===== config.mk =====
export PLATFORM = ihp-sg13g2
export DESIGN_NAME = vga_timing_rx
export DESIGN_NICKNAME = d
export VERILOG_FILES = /design/src/rtl/vga_timing_rx.sv
export SDC_FILE = /design/constraint.sdc
export NUM_CORES = 1
export LEC_CHECK = 0
export BUFFER_PORTS_ARGS = -buffer_cell sg13g2_buf_2
export CAP_MARGIN = 5
export CELL_PAD_IN_SITES_DETAIL_PLACEMENT = 0
export CELL_PAD_IN_SITES_GLOBAL_PLACEMENT = 2
export CORE_MARGIN = 20
export CORE_UTILIZATION = 29
export CTS_CLUSTER_DIAMETER = 60
export DETAILED_ROUTE_END_ITERATION = 12
export GPL_TIMING_DRIVEN = 0
export PLACE_DENSITY = 0.7
export SLEW_MARGIN = 20
export SYNTH_ARGS = -nofsm -noshare
export SYNTH_HDL_FRONTEND = slang
export SYNTH_SLANG_ARGS = --single-unit

===== constraint.sdc =====
create_clock -name i_clk -period 4.8 [get_ports i_clk]
set_input_delay 0.48 -clock i_clk [delete_from_list [all_inputs] [get_ports i_clk]]
set_output_delay 0.48 -clock i_clk [all_outputs]
set_load 0.01 [all_outputs]

===== src/rtl/vga_timing_rx.sv =====
// VGA timing receiver: measures line/frame timing from syncs, locks onto
// the expected mode and emits pixel coordinates while locked.
module vga_timing_rx #(
  parameter int P_H_ACTIVE    = 1600,
  parameter int P_V_ACTIVE    = 900,
  parameter int P_H_TOTAL     = 1800,
  parameter int P_V_TOTAL     = 1000,
  parameter int P_LOCK_FRAMES = 2,
  parameter int P_WDOG        = 4095
) (
  input  logic        i_clk,
  input  logic        i_rst_n,
  input  logic        i_H_sync,
  input  logic        i_V_sync,
  input  logic        i_RGB_valid,
  input  logic [7:0]  i_R,
  input  logic [7:0]  i_G,
  input  logic [7:0]  i_B,
  output logic [10:0] o_x,
  output logic [9:0]  o_y,
  output logic [23:0] o_pix,
  output logic        o_pix_valid,
  output logic [10:0] o_h_total,
  output logic [10:0] o_h_active,
  output logic [9:0]  o_v_total,
  output logic [9:0]  o_v_active,
  output logic        o_locked,
  output logic        o_err,
  output logic [31:0] o_frame_counter
);

  typedef enum logic [1:0] {
    S_SEARCH,
    S_CHECK,
    S_LOCKED
  } state_t;

  localparam logic [10:0] LP_HA   = 11'(P_H_ACTIVE);
  localparam logic [11:0] LP_HT   = 12'(P_H_TOTAL);
  localparam logic [9:0]  LP_VA   = 10'(P_V_ACTIVE);
  localparam logic [9:0]  LP_VT   = 10'(P_V_TOTAL);
  localparam logic [7:0]  LP_LOCK = 8'(P_LOCK_FRAMES);
  localparam logic [11:0] LP_WDOG = 12'(P_WDOG);

  logic        h_prev_q, h_prev_d, v_prev_q, v_prev_d;
  logic [11:0] lclk_q, lclk_d;
  logic [10:0] pcnt_q, pcnt_d, pbase;
  logic [9:0]  line_q, line_d, line_h;
  logic [9:0]  aline_q, aline_d, aline_h;
  logic [10:0] h_total_q, h_total_d;
  logic [10:0] h_active_q, h_active_d;
  logic [9:0]  v_total_q, v_total_d;
  logic [9:0]  v_active_q, v_active_d;
  logic        bad_q, bad_d, bad_h;
  state_t      state_q, state_d;
  logic [7:0]  good_q, good_d;
  logic [31:0] fc_q, fc_d;
  logic        err_q, err_d;
  logic        pv_q, pv_d;
  logic [23:0] rgb_q, rgb_d;
  logic [10:0] x_q, x_d;
  logic [9:0]  y_q, y_d;
  logic        hf, vf, wdog, line_bad, frame_good;

  always_comb begin
    h_prev_d   = i_H_sync;
    v_prev_d   = i_V_sync;
    hf         = h_prev_q & ~i_H_sync;
    vf         = v_prev_q & ~i_V_sync;
    h_total_d  = h_total_q;
    h_active_d = h_active_q;
    v_total_d  = v_total_q;
    v_active_d = v_active_q;
    line_h     = line_q;
    aline_h    = aline_q;
    bad_h      = bad_q;

    if (hf) lclk_d = 12'd1;
    else if (lclk_q == 12'hfff) lclk_d = lclk_q;
    else lclk_d = lclk_q + 12'd1;

    pbase  = hf ? 11'd0 : pcnt_q;
    pcnt_d = pbase + 11'(i_RGB_valid);

    line_bad = (pcnt_q != '0 && pcnt_q != LP_HA)
             || lclk_q != LP_HT;
    if (hf) begin
      line_h    = line_q + 10'd1;
      h_total_d = lclk_q[10:0];
      if (pcnt_q != '0) begin
        aline_h    = aline_q + 10'd1;
        h_active_d = pcnt_q;
      end
      if (line_bad) bad_h = 1'b1;
    end

    // Frame verdict uses counts that already include a same-cycle HF.
    frame_good = !bad_h && line_h == LP_VT
               && aline_h == LP_VA;
    line_d  = line_h;
    aline_d = aline_h;
    bad_d   = bad_h;
    if (vf) begin
      v_total_d  = line_h;
      v_active_d = aline_h;
      line_d     = '0;
      aline_d    = '0;
      bad_d      = 1'b0;
    end

    pv_d  = i_RGB_valid;
    rgb_d = i_RGB_valid ? {i_R, i_G, i_B} : 24'd0;
    x_d   = pbase;
    y_d   = aline_d;
  end

  always_comb begin
    state_d = state_q;
    good_d  = good_q;
    fc_d    = fc_q;
    err_d   = 1'b0;
    wdog    = !hf && lclk_q >= LP_WDOG;
    if (wdog) begin
      state_d = S_SEARCH;
      err_d   = state_q == S_LOCKED;
    end else if (vf) begin
      unique case (state_q)
        S_SEARCH: begin
          state_d = S_CHECK;
          good_d  = '0;
        end
        S_CHECK: begin
          if (frame_good) begin
            good_d = good_q + 8'd1;
            if (good_q + 8'd1 >= LP_LOCK)
              state_d = S_LOCKED;
          end else begin
            good_d = '0;
          end
        end
        S_LOCKED: begin
          if (frame_good) begin
            fc_d = fc_q + 32'd1;
          end else begin
            state_d = S_SEARCH;
            err_d   = 1'b1;
          end
        end
        default: state_d = S_SEARCH;
      endcase
    end
  end

  always_ff @(posedge i_clk) begin
    if (!i_rst_n) begin
      h_prev_q   <= 1'b1;
      v_prev_q   <= 1'b1;
      lclk_q     <= '0;
      pcnt_q     <= '0;
      line_q     <= '0;
      aline_q    <= '0;
      h_total_q  <= '0;
      h_active_q <= '0;
      v_total_q  <= '0;
      v_active_q <= '0;
      bad_q      <= 1'b0;
      state_q    <= S_SEARCH;
      good_q     <= '0;
      fc_q       <= '0;
      err_q      <= 1'b0;
      pv_q       <= 1'b0;
      rgb_q      <= '0;
      x_q        <= '0;
      y_q        <= '0;
    end else begin
      h_prev_q   <= h_prev_d;
      v_prev_q   <= v_prev_d;
      lclk_q     <= lclk_d;
      pcnt_q     <= pcnt_d;
      line_q     <= line_d;
      aline_q    <= aline_d;
      h_total_q  <= h_total_d;
      h_active_q <= h_active_d;
      v_total_q  <= v_total_d;
      v_active_q <= v_active_d;
      bad_q      <= bad_d;
      state_q    <= state_d;
      good_q     <= good_d;
      fc_q       <= fc_d;
      err_q      <= err_d;
      pv_q       <= pv_d;
      rgb_q      <= rgb_d;
      x_q        <= x_d;
      y_q        <= y_d;
    end
  end

  assign o_locked        = state_q == S_LOCKED;
  assign o_pix_valid     = pv_q & o_locked;
  assign o_pix           = o_pix_valid ? rgb_q : 24'd0;
  assign o_x             = x_q;
  assign o_y             = y_q;
  assign o_h_total       = h_total_q;
  assign o_h_active      = h_active_q;
  assign o_v_total       = v_total_q;
  assign o_v_active      = v_active_q;
  assign o_err           = err_q;
  assign o_frame_counter = fc_q;

endmodule


==> summary.md, run 1 <==
| Metric | Value |
|---|---|
| Vias | `6268` |
| Leak pwr | `1.96 uW` |
| Fin area | `18800 um2` |
| Clock Skews | `0.00752 ns` |
| Final min period | `around 2.2 ns` |
| YS warnings | `1` |
| Hold buffers post-CTS | `0` |
| Highest ir drop seen on vdd | `11500 uV` |
| Layout area overhead | `30.2%` |
| Layout cell share with drive strength beyond 1 | `0.187` |
| Root buffer cell | `buf_8` |
| Routed Antenna Nets | `0` |
| GRT Residual Overflow | `0` |
| Reg2Reg Setup Slack | `2.59 ns` |
| Initial Util | `0.296` |
| TritonCTS clock tree | `done` |
| Final hold violation count | `0` |
| Busiest grt layer | `Metal2` |
| Yosys reg bits | `around 170` |
| Core area | `48800 um2` |
| Number of I/O pins | `151` |
| Post_cts resized | `0` |
| Gpl congestion | `approximately 0.5` |
| Top_reg_cell synth | `dfrbpq_1` |
| First-pass iteration count of the detailed router | `4` |
| Post-place instance area | `17200 um2` |
| Run status | `finished, violations left` |
| Hold endpoint | `rgb_q[0]` |
| Setup tns final | `0 ns` |
| Row cnt | `58` |
| Multi-input logic area | `5550 um2` |
| Diode count | `0` |
| Register area | `8180 um2` |
| Post-synth top area cell | `dfrbpq_1` |
| Metal2 Usage GRT | `0.146` |
| Total GRT Usage | `0.0608` |
| Worst-path clk slew | `0.03 ns` |
| Top cells by instance count after synthesis | `dfrbpq_1 (167), nor2_1 (97), nand2_1 (90)` |
| Initial antenna violation count | `0` |
| Cell area after synthesis | `14400 um2` |
| WP data arrival | `2.47 ns` |
| Metal3 Resource Use GR | `0.102` |
| WS Path Type | `flop to flop` |
| Achievable Freq | `452 MHz` |
| Max-fanout violation count | `1` |
| # clock sinks | `167` |
| DP HPWL | `24.9 mm` |
| Crit path required time | `around 5.1 ns` |
| Die area | `69200 um2` |
| Synth top area share | `0.567` |
| Largest net degree at the start of global routing | `17` |
| H-tree levels | `5` |
| Die H | `263 um` |
| # Taps | `0` |
| Filler cells | `approximately 3100` |
| Failing checks | `max-fanout violations` |
| WL Metal3 | `14.6 mm` |
| Final worst-path cycle share | `0.461` |
| Hold crit path type | `input pin to flop` |
| Vias in the first global route | `6683` |
| R2R Path Start | `pcnt_q[9]` |
| Worst Reg2Reg Path Length in Cells | `14` |
| Routed wire length | `31.8 mm` |
| Chip width | `263 um` |
| Final Setup Violations | `0` |
| Clock Tree Buf Depth | `3` |
| Startpoint Class | `flop` |
| PD cells | `approximately 180 nW/um2` |
| Routed len/inst | `between 20 and 30 um` |
| Starting DRT DRC Count | `171` |
| Vias per cell | `5.13` |
| DRT Metal2 WL | `17.0 mm` |
| Avg Inst Size Synth | `17.7 um2` |
| RR Endpoint | `o_frame_counter[29]` |
| Metal4 WL | `128 um` |
| Cells after synthesis | `approximately 820` |
| CTS buffer count | `49` |
| Post-synthesis sequential area ratio | `0.567` |
| Hold_sp | `i_B[0]` |
| Most frequent cell after synthesis | `dfrbpq_1` |
| Slew Viols, Final | `0` |
| Max Cap Violations | `0` |
| Hold Path Stages | `2` |
| Worst Path Max Fanout | `8` |
| CP Capture Type | `flop` |
| Setup bufs post-CTS | `0` |
| Slew @ Worst Pin | `0.365 ns` |
| Insertion delay to the later sink of the worst-skew pair | `0.37 ns` |
| Fin nets | `1245` |
| Top post-synthesis cells by area | `dfrbpq_1 (57%), and2_1 (5.4%), nor2_1 (4.9%), nand2_1 (4.5%), mux2_1 (2.9%)` |
| DRC Markers | `0` |
| Cell variety after synth | `32` |
| IO buf count | `149` |
| Metal4 Use GR | `0` |
| Slew headroom | `0.855` |
| First-pass GRT wire length | `47.9 mm` |
| RSZ-0062 raised after global routing | `false` |
[cells in the final DEF, fill, tap and decap left out, types with 5 or more instances in the layout]
cell / netlist / layout
a21o_1: 9 / 9
a21oi_1: 36 / 36
and2_1: 86 / 86
and3_1: 6 / 6
and4_1: 9 / 9
buf_1: 37 / 72
buf_16: 0 / 16
buf_2: 7 / 156
buf_4: 6 / 6
buf_8: 5 / 38
dfrbpq_1: 167 / 167
inv_1: 28 / 35
mux2_1: 23 / 23
nand2_1: 90 / 90
nand2b_1: 12 / 12
nand3_1: 25 / 25
nand4_1: 22 / 22
nor2_1: 97 / 97
nor2b_1: 6 / 6
nor3_1: 16 / 16
nor3_2: 5 / 5
nor4_1: 14 / 14
nor4_2: 6 / 6
o21ai_1: 39 / 39
or3_1: 8 / 8
tiehi: 1 / 167
xnor2_1: 18 / 18
xor2_1: 21 / 21
[registers in the layout (all words and copies together) (netlist names), 2 cells and up]
register	cells
o_v_total	10
o_frame_counter	32
o_y	10
o_h_active	11
o_h_total	11
pcnt_q	11
o_x	11
good_q	8
o_v_active	10
lclk_q	12
state_q	2
line_q	10
rgb_q	24
[worst max-delay path, stage by stage (launching register included)]
cell      delay [ns]
dfrbpq_1        0.17
buf_2           0.10
or3_1           0.13
nand3b_1        0.11
buf_2           0.11
buf_1           0.17
nand4_1         0.15
a221oi_1        0.21
buf_2           0.17
nand3_1         0.08
buf_4           0.13
buf_8           0.08
buf_1           0.17
nor3_2          0.14
mux2_1          0.18
[cell type report]
cell class              instances  area share
clock inverters                 7     0.00203
flip-flops and latches        167       0.436
repair buffers                184      0.0855
clock buffers                  49      0.0801
plain buffers                  55      0.0286
inverters                      28     0.00811
tie cells                     167      0.0645
multi-input cells             564       0.296
[per-stage QoR]
step | setup WS [ns] | hold WS (ns) | utilization | instances | power (uW)
6_report | 2.59 | 0.260 | 0.385 | 1221 | 3470
5_1_grt | 2.37 | 0.224 | 0.385 | 1221 | 3590
2_1_floorplan | 2.91 | 0.288 | - | 981 | 1980
3_3_place_gp | 2.44 | 0.274 | 0.348 | 1130 | 2010
3_5_place_dp | 2.21 | 0.278 | 0.353 | 1165 | 2020
4_1_cts | 2.49 | 0.233 | 0.385 | 1221 | 3510
[metal layers]
| metal | vias to the layer above | part of all wire |
|---|---|---|
| Metal3 | 36 | 0.46 |
| Metal1 | 3489 | - |
| Metal2 | 2743 | 0.54 |
| Metal4 | 0 | 0.0040 |
| Metal5 | - | 0 |
[worst max-delay path by stage]
stage                          endpoint  slack, ns       from
finish              o_frame_counter[29]       2.59  pcnt_q[9]
global placement    o_frame_counter[31]       2.44   i_H_sync
detailed placement  o_frame_counter[29]       2.21   i_H_sync
global route        o_frame_counter[14]       2.37  pcnt_q[9]
CTS                 o_frame_counter[29]       2.49  pcnt_q[9]
floorplan           o_frame_counter[31]       2.91   i_H_sync
[kinds of logic after synthesis]
group                  Yosys count  synth area share
AO/OA/AOI/OAI                   92            0.0621
XOR/XNOR                        39            0.0392
buffers and inverters           83            0.0478
flip-flops                     167             0.567
multiplexers                    23            0.0289
other                            1          0.000503
AND/OR/NAND/NOR                410             0.255
[where the power goes]
group | internal [uW] | switching (uW)
sequential | 1900 | 5.37
combinational | 28.5 | 63.2
clock | 993 | 476
total | 2920 | 544
No activity file was read; power rests on OpenSTA's default activity.
==> run 2: changes to the inputs <==
Settings changed: ABC_AREA set to 1, PLACE_DENSITY 0.7 to 0.75.
Clock period 4.8 ns to 1.8 ns, I/O delays scaled along.
==> run 2 against run 1 <==
  * The flow finishes with violations (max-fanout violations, negative setup slack)
  * Via count increased by 5.8%
  * Global-route usage rose by 0.48 points
  * Core utilization grew 3.4 points
==> summary.md, run 2 <==
| Metric | Value |
|---|---|
| Run status | `finished, violations left` |
| Post-synthesis sequential area ratio | `0.590 (+0.0234)` |
| Sw frac | `0.160 (+0.00286)` |
| Utilization after layout | `0.419 (+0.0339)` |
| Hold_sp | `i_rst_n` |
| Synth top area share | `0.590 (+0.0234)` |
| Fin nets | `1374 (+10%)` |
| YS warnings | `1 (unchanged)` |
| Hold endpoint | `v_prev_q` |
| Chip width | `259 um (-1.7%)` |
| Total GRT Usage | `0.0656 (+0.00478)` |
| Gpl congestion | `0.539 (+6.3%)` |
| Final worst-path cycle share | `1.38 (+0.920)` |
| Commonest cells after routing, fill and taps aside | `dfrbpq_1 (167), tiehi (167), buf_2 (164), buf_1 (106), inv_1 (102)` |
| Highest ir drop seen on vdd | `6860 uV (-41%)` |
| Fin worst setup slack | `-0.687 ns (-3.27 ns)` |
| Post-synth top area cell | `dfrbpq_1` |
| Slew @ Worst Pin | `0.301 ns (-0.0641 ns)` |
| Starting DRT DRC Count | `172 (+0.58%)` |
| Die H | `259 um (-1.7%)` |
| Max-fanout violation count | `1 (unchanged)` |
| Max reg flops | `32 (unchanged)` |
| Reg2Reg Setup Slack | `-0.69 ns (-3.27 ns)` |
| Seq pwr share | `0.545 (-0.005)` |
| Vias | `6629 (+5.8%)` |
| DRC Markers | `0 (unchanged)` |
| Vias in the first global route | `7276 (+8.9%)` |
| Initial Util | `0.295 (-0.00101)` |
| Worst Reg2Reg Path Length in Cells | `24 (+10)` |
| Routed Antenna Nets | `0 (unchanged)` |
| Multi-input logic area | `5150 um2 (-7.2%)` |
| Core area | `47100 um2 (-3.6%)` |
| R2R Path Start | `h_prev_q` |
| Slew headroom | `0.880 (+0.0255)` |
| Hold crit path type | `input pin to flop` |
| RR Endpoint | `o_frame_counter[20]` |
| Final Setup Violations | `43 (+43)` |
| GRT Residual Overflow | `0 (unchanged)` |
| RSZ-0062 raised after global routing | `true` |
| Failing checks | `max-fanout violations, negative setup slack` |
| Routed wire length | `32.6 mm (+2.7%)` |
| Diode count | `0 (unchanged)` |
| Cell variety after synth | `29 (-9.4%)` |
| Pint | `7900 uW (+170%)` |
| Clock Tree Buf Depth | `3 (unchanged)` |
| Filler cells | `2970 (-5.5%)` |
| TritonCTS clock tree | `done` |
| DP HPWL | `24.5 mm (-1.6%)` |
| Die area | `66900 um2 (-3.4%)` |
| CTS buffer count | `49 (unchanged)` |
| Switching power | `1500 uW (+180%)` |
| Finished Layout Cells | `1350 (+11%)` |
| Leak pwr | `1.81 uW (-7.9%)` |
| IO buf count | `149 (unchanged)` |
| Achievable Freq | `402 MHz (-11%)` |
| First-pass GRT wire length | `49.8 mm (+4.1%)` |
| Number of I/O pins | `151 (unchanged)` |
| Final hold violation count | `0 (unchanged)` |
| Vias per cell | `4.91 (-4.3%)` |
| Yosys reg bits | `167 (unchanged)` |
| H-tree levels | `5 (unchanged)` |
| Most frequent cell after synthesis | `dfrbpq_1` |
| WS Path Type | `flop to flop` |
| Worst Path Max Fanout | `5 (-3)` |
| Worst-path clk slew | `0.03 ns (about the same)` |
| Row cnt | `57 (-1.7%)` |
| Top cells by instance count after synthesis | `dfrbpq_1 (167), nor2_1 (120), inv_1 (105)` |
| Routed len/inst | `24.2 um (-7.1%)` |
| Register area | `8180 um2 (unchanged)` |
| Layout cell share with drive strength beyond 1 | `0.237 (+0.0503)` |
| Crit path required time | `2.04 ns (-3.01 ns)` |
| Clock Skews | `0.0126 ns (+0.00510 ns)` |
| Root buffer cell | `buf_8` |
| Final min period | `2.49 ns (+0.273 ns)` |
| PD cells | `477 nW/um2 (+160%)` |
| Initial antenna violation count | `0 (unchanged)` |
| Max Cap Violations | `0 (unchanged)` |
| First-pass iteration count of the detailed router | `4 (unchanged)` |
| # Taps | `0 (unchanged)` |
| Cell area after synthesis | `13900 um2 (-4.0%)` |
| Layout area overhead | `42.1%` |
| Cells after synthesis | `846 (+3.8%)` |
| Startpoint Class | `flop` |
| WP data arrival | `2.73 ns (+0.26 ns)` |
| Hold Path Stages | `2 (unchanged)` |
| Avg Inst Size Synth | `16.4 um2 (-7.5%)` |
| DP Cell Count | `1189 (+2.1%)` |
| Clock power frac | `0.417 (-0.007)` |
| CP Capture Type | `flop` |
| Largest net degree at the start of global routing | `17 (unchanged)` |
| Top post-synthesis cells by area | `dfrbpq_1 (59%), nor2_1 (6.3%), nand2_1 (4.9%), inv_1 (4.1%), nor2b_1 (3.8%)` |
| Logic gate share of total power | `0.037 (+0.011)` |
| Insertion delay to the later sink of the worst-skew pair | `0.37 ns (about the same)` |
| Slew Viols, Final | `0 (unchanged)` |
| Top_reg_cell synth | `dfrbpq_1` |
| # clock sinks | `167 (unchanged)` |
run 2: cell count changes after synthesis, moves of 9 or more:
cell	delta
xor2_1	-13
nand3_1	+9
nor2b_1	+52
mux2_1	-23
o21ai_1	+10
buf_1	-11
and2_1	-83
nor2_2	+12
and4_1	-9
nor3_1	+34
a21oi_1	+10
nor2_1	+23
inv_1	+77
run 2: power by group through the flow:
| stage | clock [uW] | sequential, uW | combinational (uW) |
|---|---|---|---|
| 2_1_floorplan | 0 | 5180 | 162 |
| 3_3_place_gp | 0 | 5170 | 279 |
| 3_5_place_dp | 0 | 5170 | 300 |
| 4_1_cts | 4000 | 5130 | 352 |
| 5_1_grt | 4160 | 5130 | 398 |
| 6_report | 3920 | 5130 | 353 |
run 2: worst max-delay path: stages, from the launching register on:
cell and delay [ns]:
dfrbpq_1 0.18, inv_2 0.03, nor2_2 0.06, buf_8 0.08
buf_16 0.06, nand3_1 0.13, nor2_2 0.10, buf_2 0.10
nand4_1 0.10, buf_2 0.13, nor2_2 0.08, nor2_2 0.04
nor2_2 0.06, nand3_1 0.09, nor2_1 0.09, nand3_1 0.12
nor2_2 0.09, nand3_1 0.14, buf_4 0.13, buf_16 0.07
nor3_2 0.11, nand2_2 0.12, buf_1 0.10, nor4_2 0.11
nor3_2 0.06
run 2: logic make-up after synthesis:
logic type	synth area share
xor+xnor	0.0335
flops	0.590
other cells	0.000524
compound gates	0.0662
buf+inv	0.0586
simple gates	0.251
run 2: how the worst max path moves through the flow:
stage              from                   to  slack [ns]  depth (start not counted)
2_1_floorplan  h_prev_q  o_frame_counter[21]       -0.27                         18
3_3_place_gp   i_H_sync   o_frame_counter[9]       -0.80                         19
3_5_place_dp   i_H_sync  o_frame_counter[20]       -1.21                         21
4_1_cts        h_prev_q  o_frame_counter[19]       -0.64                         23
5_1_grt        h_prev_q  o_frame_counter[27]       -0.91                         24
6_report       h_prev_q  o_frame_counter[20]       -0.69                         24
run 2: cell type report:
cell class / instances / area share
flip-flops and latches: 167 / 0.415
multi-input cells: 543 / 0.262
repair buffers: 282 / 0.140
clock buffers: 49 / 0.0764
tie cells: 167 / 0.0615
inverters: 107 / 0.0312
plain buffers: 28 / 0.0115
clock inverters: 7 / 0.00193
run 2: metrics by stage:
step                      cell area, um2  setup TNS (ns)  hold WS (ns)  setup slack [ns]  power, uW
final                              19700          -24.25        0.0983            -0.687       9410
after global routing               19700          -32.72         0.120            -0.909       9690
after CTS                          19600          -24.80        0.0965            -0.636       9480
after detailed placement           16600          -43.26         0.281             -1.21       5470
after global placement             16400          -27.16         0.278            -0.804       5450
after floorplan                    15100           -4.80         0.270            -0.269       5340
run 2: metal layers:
| layer | wire, um | up-vias | GRT usage |
|---|---|---|---|
| Metal1 | - | 3690 | - |
| Metal2 | 17400 | 2901 | 0.155 |
| Metal3 | 14900 | 38 | 0.110 |
| Metal4 | 328 | 0 | 0.00117 |
| Metal5 | 0 | - | 0 |
run 2: timing repair:
item | in CTS | in global routing
resized for setup | 46 | 55
endpoints found under the setup margin | 59 | 77
setup buffers | 105 | 24
hold endpoints to repair | 27 | 0
hold buffers | 27 | 0
pin swaps | 41 | 37
==> run 3: changes to the inputs <==
--- a/config.mk
+++ b/config.mk
@@ -12,9 +12,9 @@
 export CELL_PAD_IN_SITES_GLOBAL_PLACEMENT = 2
 export CORE_MARGIN = 20
-export CORE_UTILIZATION = 29
+export CORE_UTILIZATION = 33
 export CTS_CLUSTER_DIAMETER = 60
 export DETAILED_ROUTE_END_ITERATION = 12
 export GPL_TIMING_DRIVEN = 0
-export PLACE_DENSITY = 0.75
+export PLACE_DENSITY = 0.83
 export SLEW_MARGIN = 20
 export SYNTH_ARGS = -nofsm -noshare
==> constraint.sdc (replaced) <==
create_clock -name i_clk -period 1.8 [get_ports i_clk]
set_input_delay 0.18 -clock i_clk [delete_from_list [all_inputs] [get_ports i_clk]]
set_output_delay 0.18 -clock i_clk [all_outputs]
set_load 0.005 [all_outputs]
==> run 3 against run 2 <==
  * The run still ends with max-fanout violations, negative setup slack unresolved
  * Via count rose by 1.7%
  * Clock power down 1%
  * Sequential share of layout area shrank 0.47 points
  * Core utilization is 6.9 points higher
  * Routed wire length is essentially flat
  * Critical path depth is 1 lower
  * Worst setup slack worse by 0.0089 ns
  * Final area up 1.3%
  * Maximum frequency fell by 0.36%
  * Combinational power is 3% lower
  * Final cell count up 1.2%
  * Power fell by 0.53%
==> summary.md, run 3 (synthesized netlist as in run 2, its figures left out) <==
| Metric | Value |
|---|---|
| CTS buffer count | `49 (unchanged)` |
| DP HPWL | `24.0 mm (-1.8%)` |
| Final min period | `2.50 ns (+0.00892 ns)` |
| Initial Util | `0.338 (+0.0438)` |
| Failing checks | `max-fanout violations, negative setup slack` |
| Layout cell share with drive strength beyond 1 | `0.255 (+0.0185)` |
| Gpl congestion | `0.538 (-0.20%)` |
| Clock power frac | `0.415 (-0.002)` |
| Pre-CTS setup slack | `-1.17 ns (+0.0369 ns)` |
| Fin nets | `1390 (+1.2%)` |
| Diode count | `0 (unchanged)` |
| WL Metal3 | `14.5 mm (-2.7%)` |
| Total GRT Usage | `0.0708 (+0.00521)` |
| Clock Skews | `0.00642 ns (-0.00620 ns)` |
| GRT Residual Overflow | `0 (unchanged)` |
| Initial antenna violation count | `0 (unchanged)` |
| Pint | `7900 uW (about the same)` |
| Slew headroom | `0.883 (+0.00254)` |
| Fin worst setup slack | `-0.696 ns (-0.00892 ns)` |
| Worst Reg2Reg Path Length in Cells | `23 (-4.2%)` |
| Final worst-path cycle share | `1.39 (+0.00496)` |
| Routed wire length | `32.6 mm (about the same)` |
| Filler cells | `2417 (-19%)` |
| Worst Path Max Fanout | `5 (unchanged)` |
| Leak pwr | `1.43 uW (-21%)` |
| RR Endpoint | `o_frame_counter[25]` |
| Reg2Reg Setup Slack | `-0.70 ns (about the same)` |
| WS Path Type | `flop to flop` |
| IO buf count | `149 (unchanged)` |
| RSZ-0062 raised after global routing | `true` |
| Hold endpoint | `pcnt_q[1]` |
| Most common cell after layout, fill and taps aside | `tiehi` |
| Commonest cells after routing, fill and taps aside | `tiehi (167), buf_2 (166), dfrbpq_1 (159), buf_1 (121), inv_1 (99)` |
| Crit path required time | `2.04 ns (about the same)` |
| Post-place instance area | `16600 um2 (unchanged)` |
| Sw frac | `0.156 (-0.00395)` |
| Number of I/O pins | `151 (unchanged)` |
| Run status | `finished, violations left` |
| First-pass iteration count of the detailed router | `5 (+1)` |
| Highest ir drop seen on vdd | `9860 uV (+44%)` |
| Row cnt | `53 (-7.0%)` |
| DRC Markers | `0 (unchanged)` |
| Worst-path clk slew | `0.03 ns (about the same)` |
| Die H | `245 um (-5.3%)` |
| Hold Path Stages | `3 (+1)` |
| PD cells | `469 nW/um2 (-1.8%)` |
| Switching power | `1460 uW (-3.0%)` |
| Hold crit path type | `input pin to flop` |
| Vias per cell | `4.94 (+0.56%)` |
| Core area | `41000 um2 (-13%)` |
| Max-fanout violation count | `1 (unchanged)` |
| Clock Tree Buf Depth | `3 (unchanged)` |
| Logic gate share of total power | `0.036 (about the same)` |
| CP Capture Type | `flop` |
| Max reg flops | `32 (unchanged)` |
| H-tree levels | `5 (unchanged)` |
| Finished Layout Cells | `1366 (+1.2%)` |
| Metal4 WL | `811 um (+150%)` |
| R2R Path Start | `h_prev_q` |
| Routed Antenna Nets | `0 (unchanged)` |
| Fin area | `20000 um2 (+1.3%)` |
| # Taps | `0 (unchanged)` |
| Slew Viols, Final | `0 (unchanged)` |
| TritonCTS clock tree | `done` |
| Starting DRT DRC Count | `235 (+37%)` |
| Layout area overhead | `44.0%` |
| Seq pwr share | `0.549 (+0.004)` |
| Slew @ Worst Pin | `0.294 ns (-0.00638 ns)` |
| # clock sinks | `167 (unchanged)` |
| Root buffer cell | `buf_8` |
| First-pass GRT wire length | `48.9 mm (-2.0%)` |
| Max Cap Violations | `0 (unchanged)` |
| Die area | `60000 um2 (-10%)` |
| Vias | `6745 (+1.7%)` |
| Achievable Freq | `401 MHz (-0.36%)` |
| Startpoint Class | `flop` |
| Chip width | `245 um (-5.3%)` |
| Routed len/inst | `23.9 um (-1.2%)` |
| Insertion delay to the later sink of the worst-skew pair | `0.37 ns (about the same)` |
| Setup tns final | `-25.09 ns (-0.844 ns)` |
| DRT Metal2 WL | `17.3 mm (-0.54%)` |
| Largest net degree at the start of global routing | `17 (unchanged)` |
| DP Cell Count | `1189 (unchanged)` |
| Final hold violation count | `0 (unchanged)` |
| Hold_sp | `i_RGB_valid` |
| Vias in the first global route | `7039 (-3.3%)` |
| WP data arrival | `2.74 ns (about the same)` |
| Final Setup Violations | `46 (+7.0%)` |
## run 3: power by group through the flow
| stage | Clock, uW | Combinational [uW] | Sequential [uW] |
|---|---|---|---|
| 5_1_grt | 4120 | 386 | 5130 |
| 3_3_place_gp | 0 | 272 | 5170 |
| 3_5_place_dp | 0 | 291 | 5170 |
| 6_report | 3880 | 341 | 5130 |
| 4_1_cts | 3960 | 339 | 5130 |
| 2_1_floorplan | 0 | 162 | 5170 |
## run 3: routing by layer
layer / global-route usage / part of all wire
Metal2: 0.173 / 0.53
Metal3: 0.116 / 0.44
Metal4: 0 / 0.025
Metal5: 0 / 0
## run 3: critical path, stage by stage (launching register included)
cell	delay, ns
dfrbpq_1	0.18
inv_2	0.03
nor2_2	0.06
buf_8	0.09
nand3_1	0.12
nor2_2	0.11
buf_1	0.11
nand3_1	0.14
xnor2_1	0.16
nand2_1	0.09
nor2_2	0.06
nand3_1	0.08
nor2_1	0.08
nand3_1	0.11
nor2_2	0.12
nand3_1	0.15
buf_1	0.12
nor2_2	0.07
nand3_1	0.12
buf_1	0.10
buf_2	0.08
nor2_2	0.08
buf_1	0.10
nor3_2	0.04
## run 3: area by class of cell
class                      count  area [um2]  area share
multi-input combinational    543        5240       0.262
buffer                        28         227      0.0114
timing repair buffer         298        2900       0.146
sequential                   167        8200       0.411
clock inverter                 7        38.1     0.00191
tie                          167        1210      0.0607
inverter                     107         640      0.0321
clock buffer                  49        1500      0.0754
## run 3: how the worst max path moves through the flow
stage,from,end,slack [ns],cells past startpoint
floorplan,h_prev_q,o_frame_counter[21],-0.27,18
global placement,i_H_sync,o_frame_counter[9],-0.85,20
detailed placement,i_H_sync,o_frame_counter[19],-1.17,21
CTS,h_prev_q,o_frame_counter[19],-0.70,23
global route,h_prev_q,o_frame_counter[25],-0.94,23
finish,h_prev_q,o_frame_counter[25],-0.70,23
## run 3: what timing repair did
action,CTS,global route
hold buffers,26,0
endpoints found under the setup margin,49,65
resized for setup,37,102
setup buffers,136,57
endpoints found under the hold margin,26,0
gates cloned,0,0
pin swaps,35,50
## run 3: stage by stage
stage / total power [uW] / utilization / hold WS (ns)
floorplan: 5330 / - / 0.270
global placement: 5440 / 0.401 / 0.278
detailed placement: 5470 / 0.406 / 0.281
CTS: 9430 / 0.475 / 0.00465
global route: 9640 / 0.487 / 0.0105
finish: 9360 / 0.487 / 0.0346
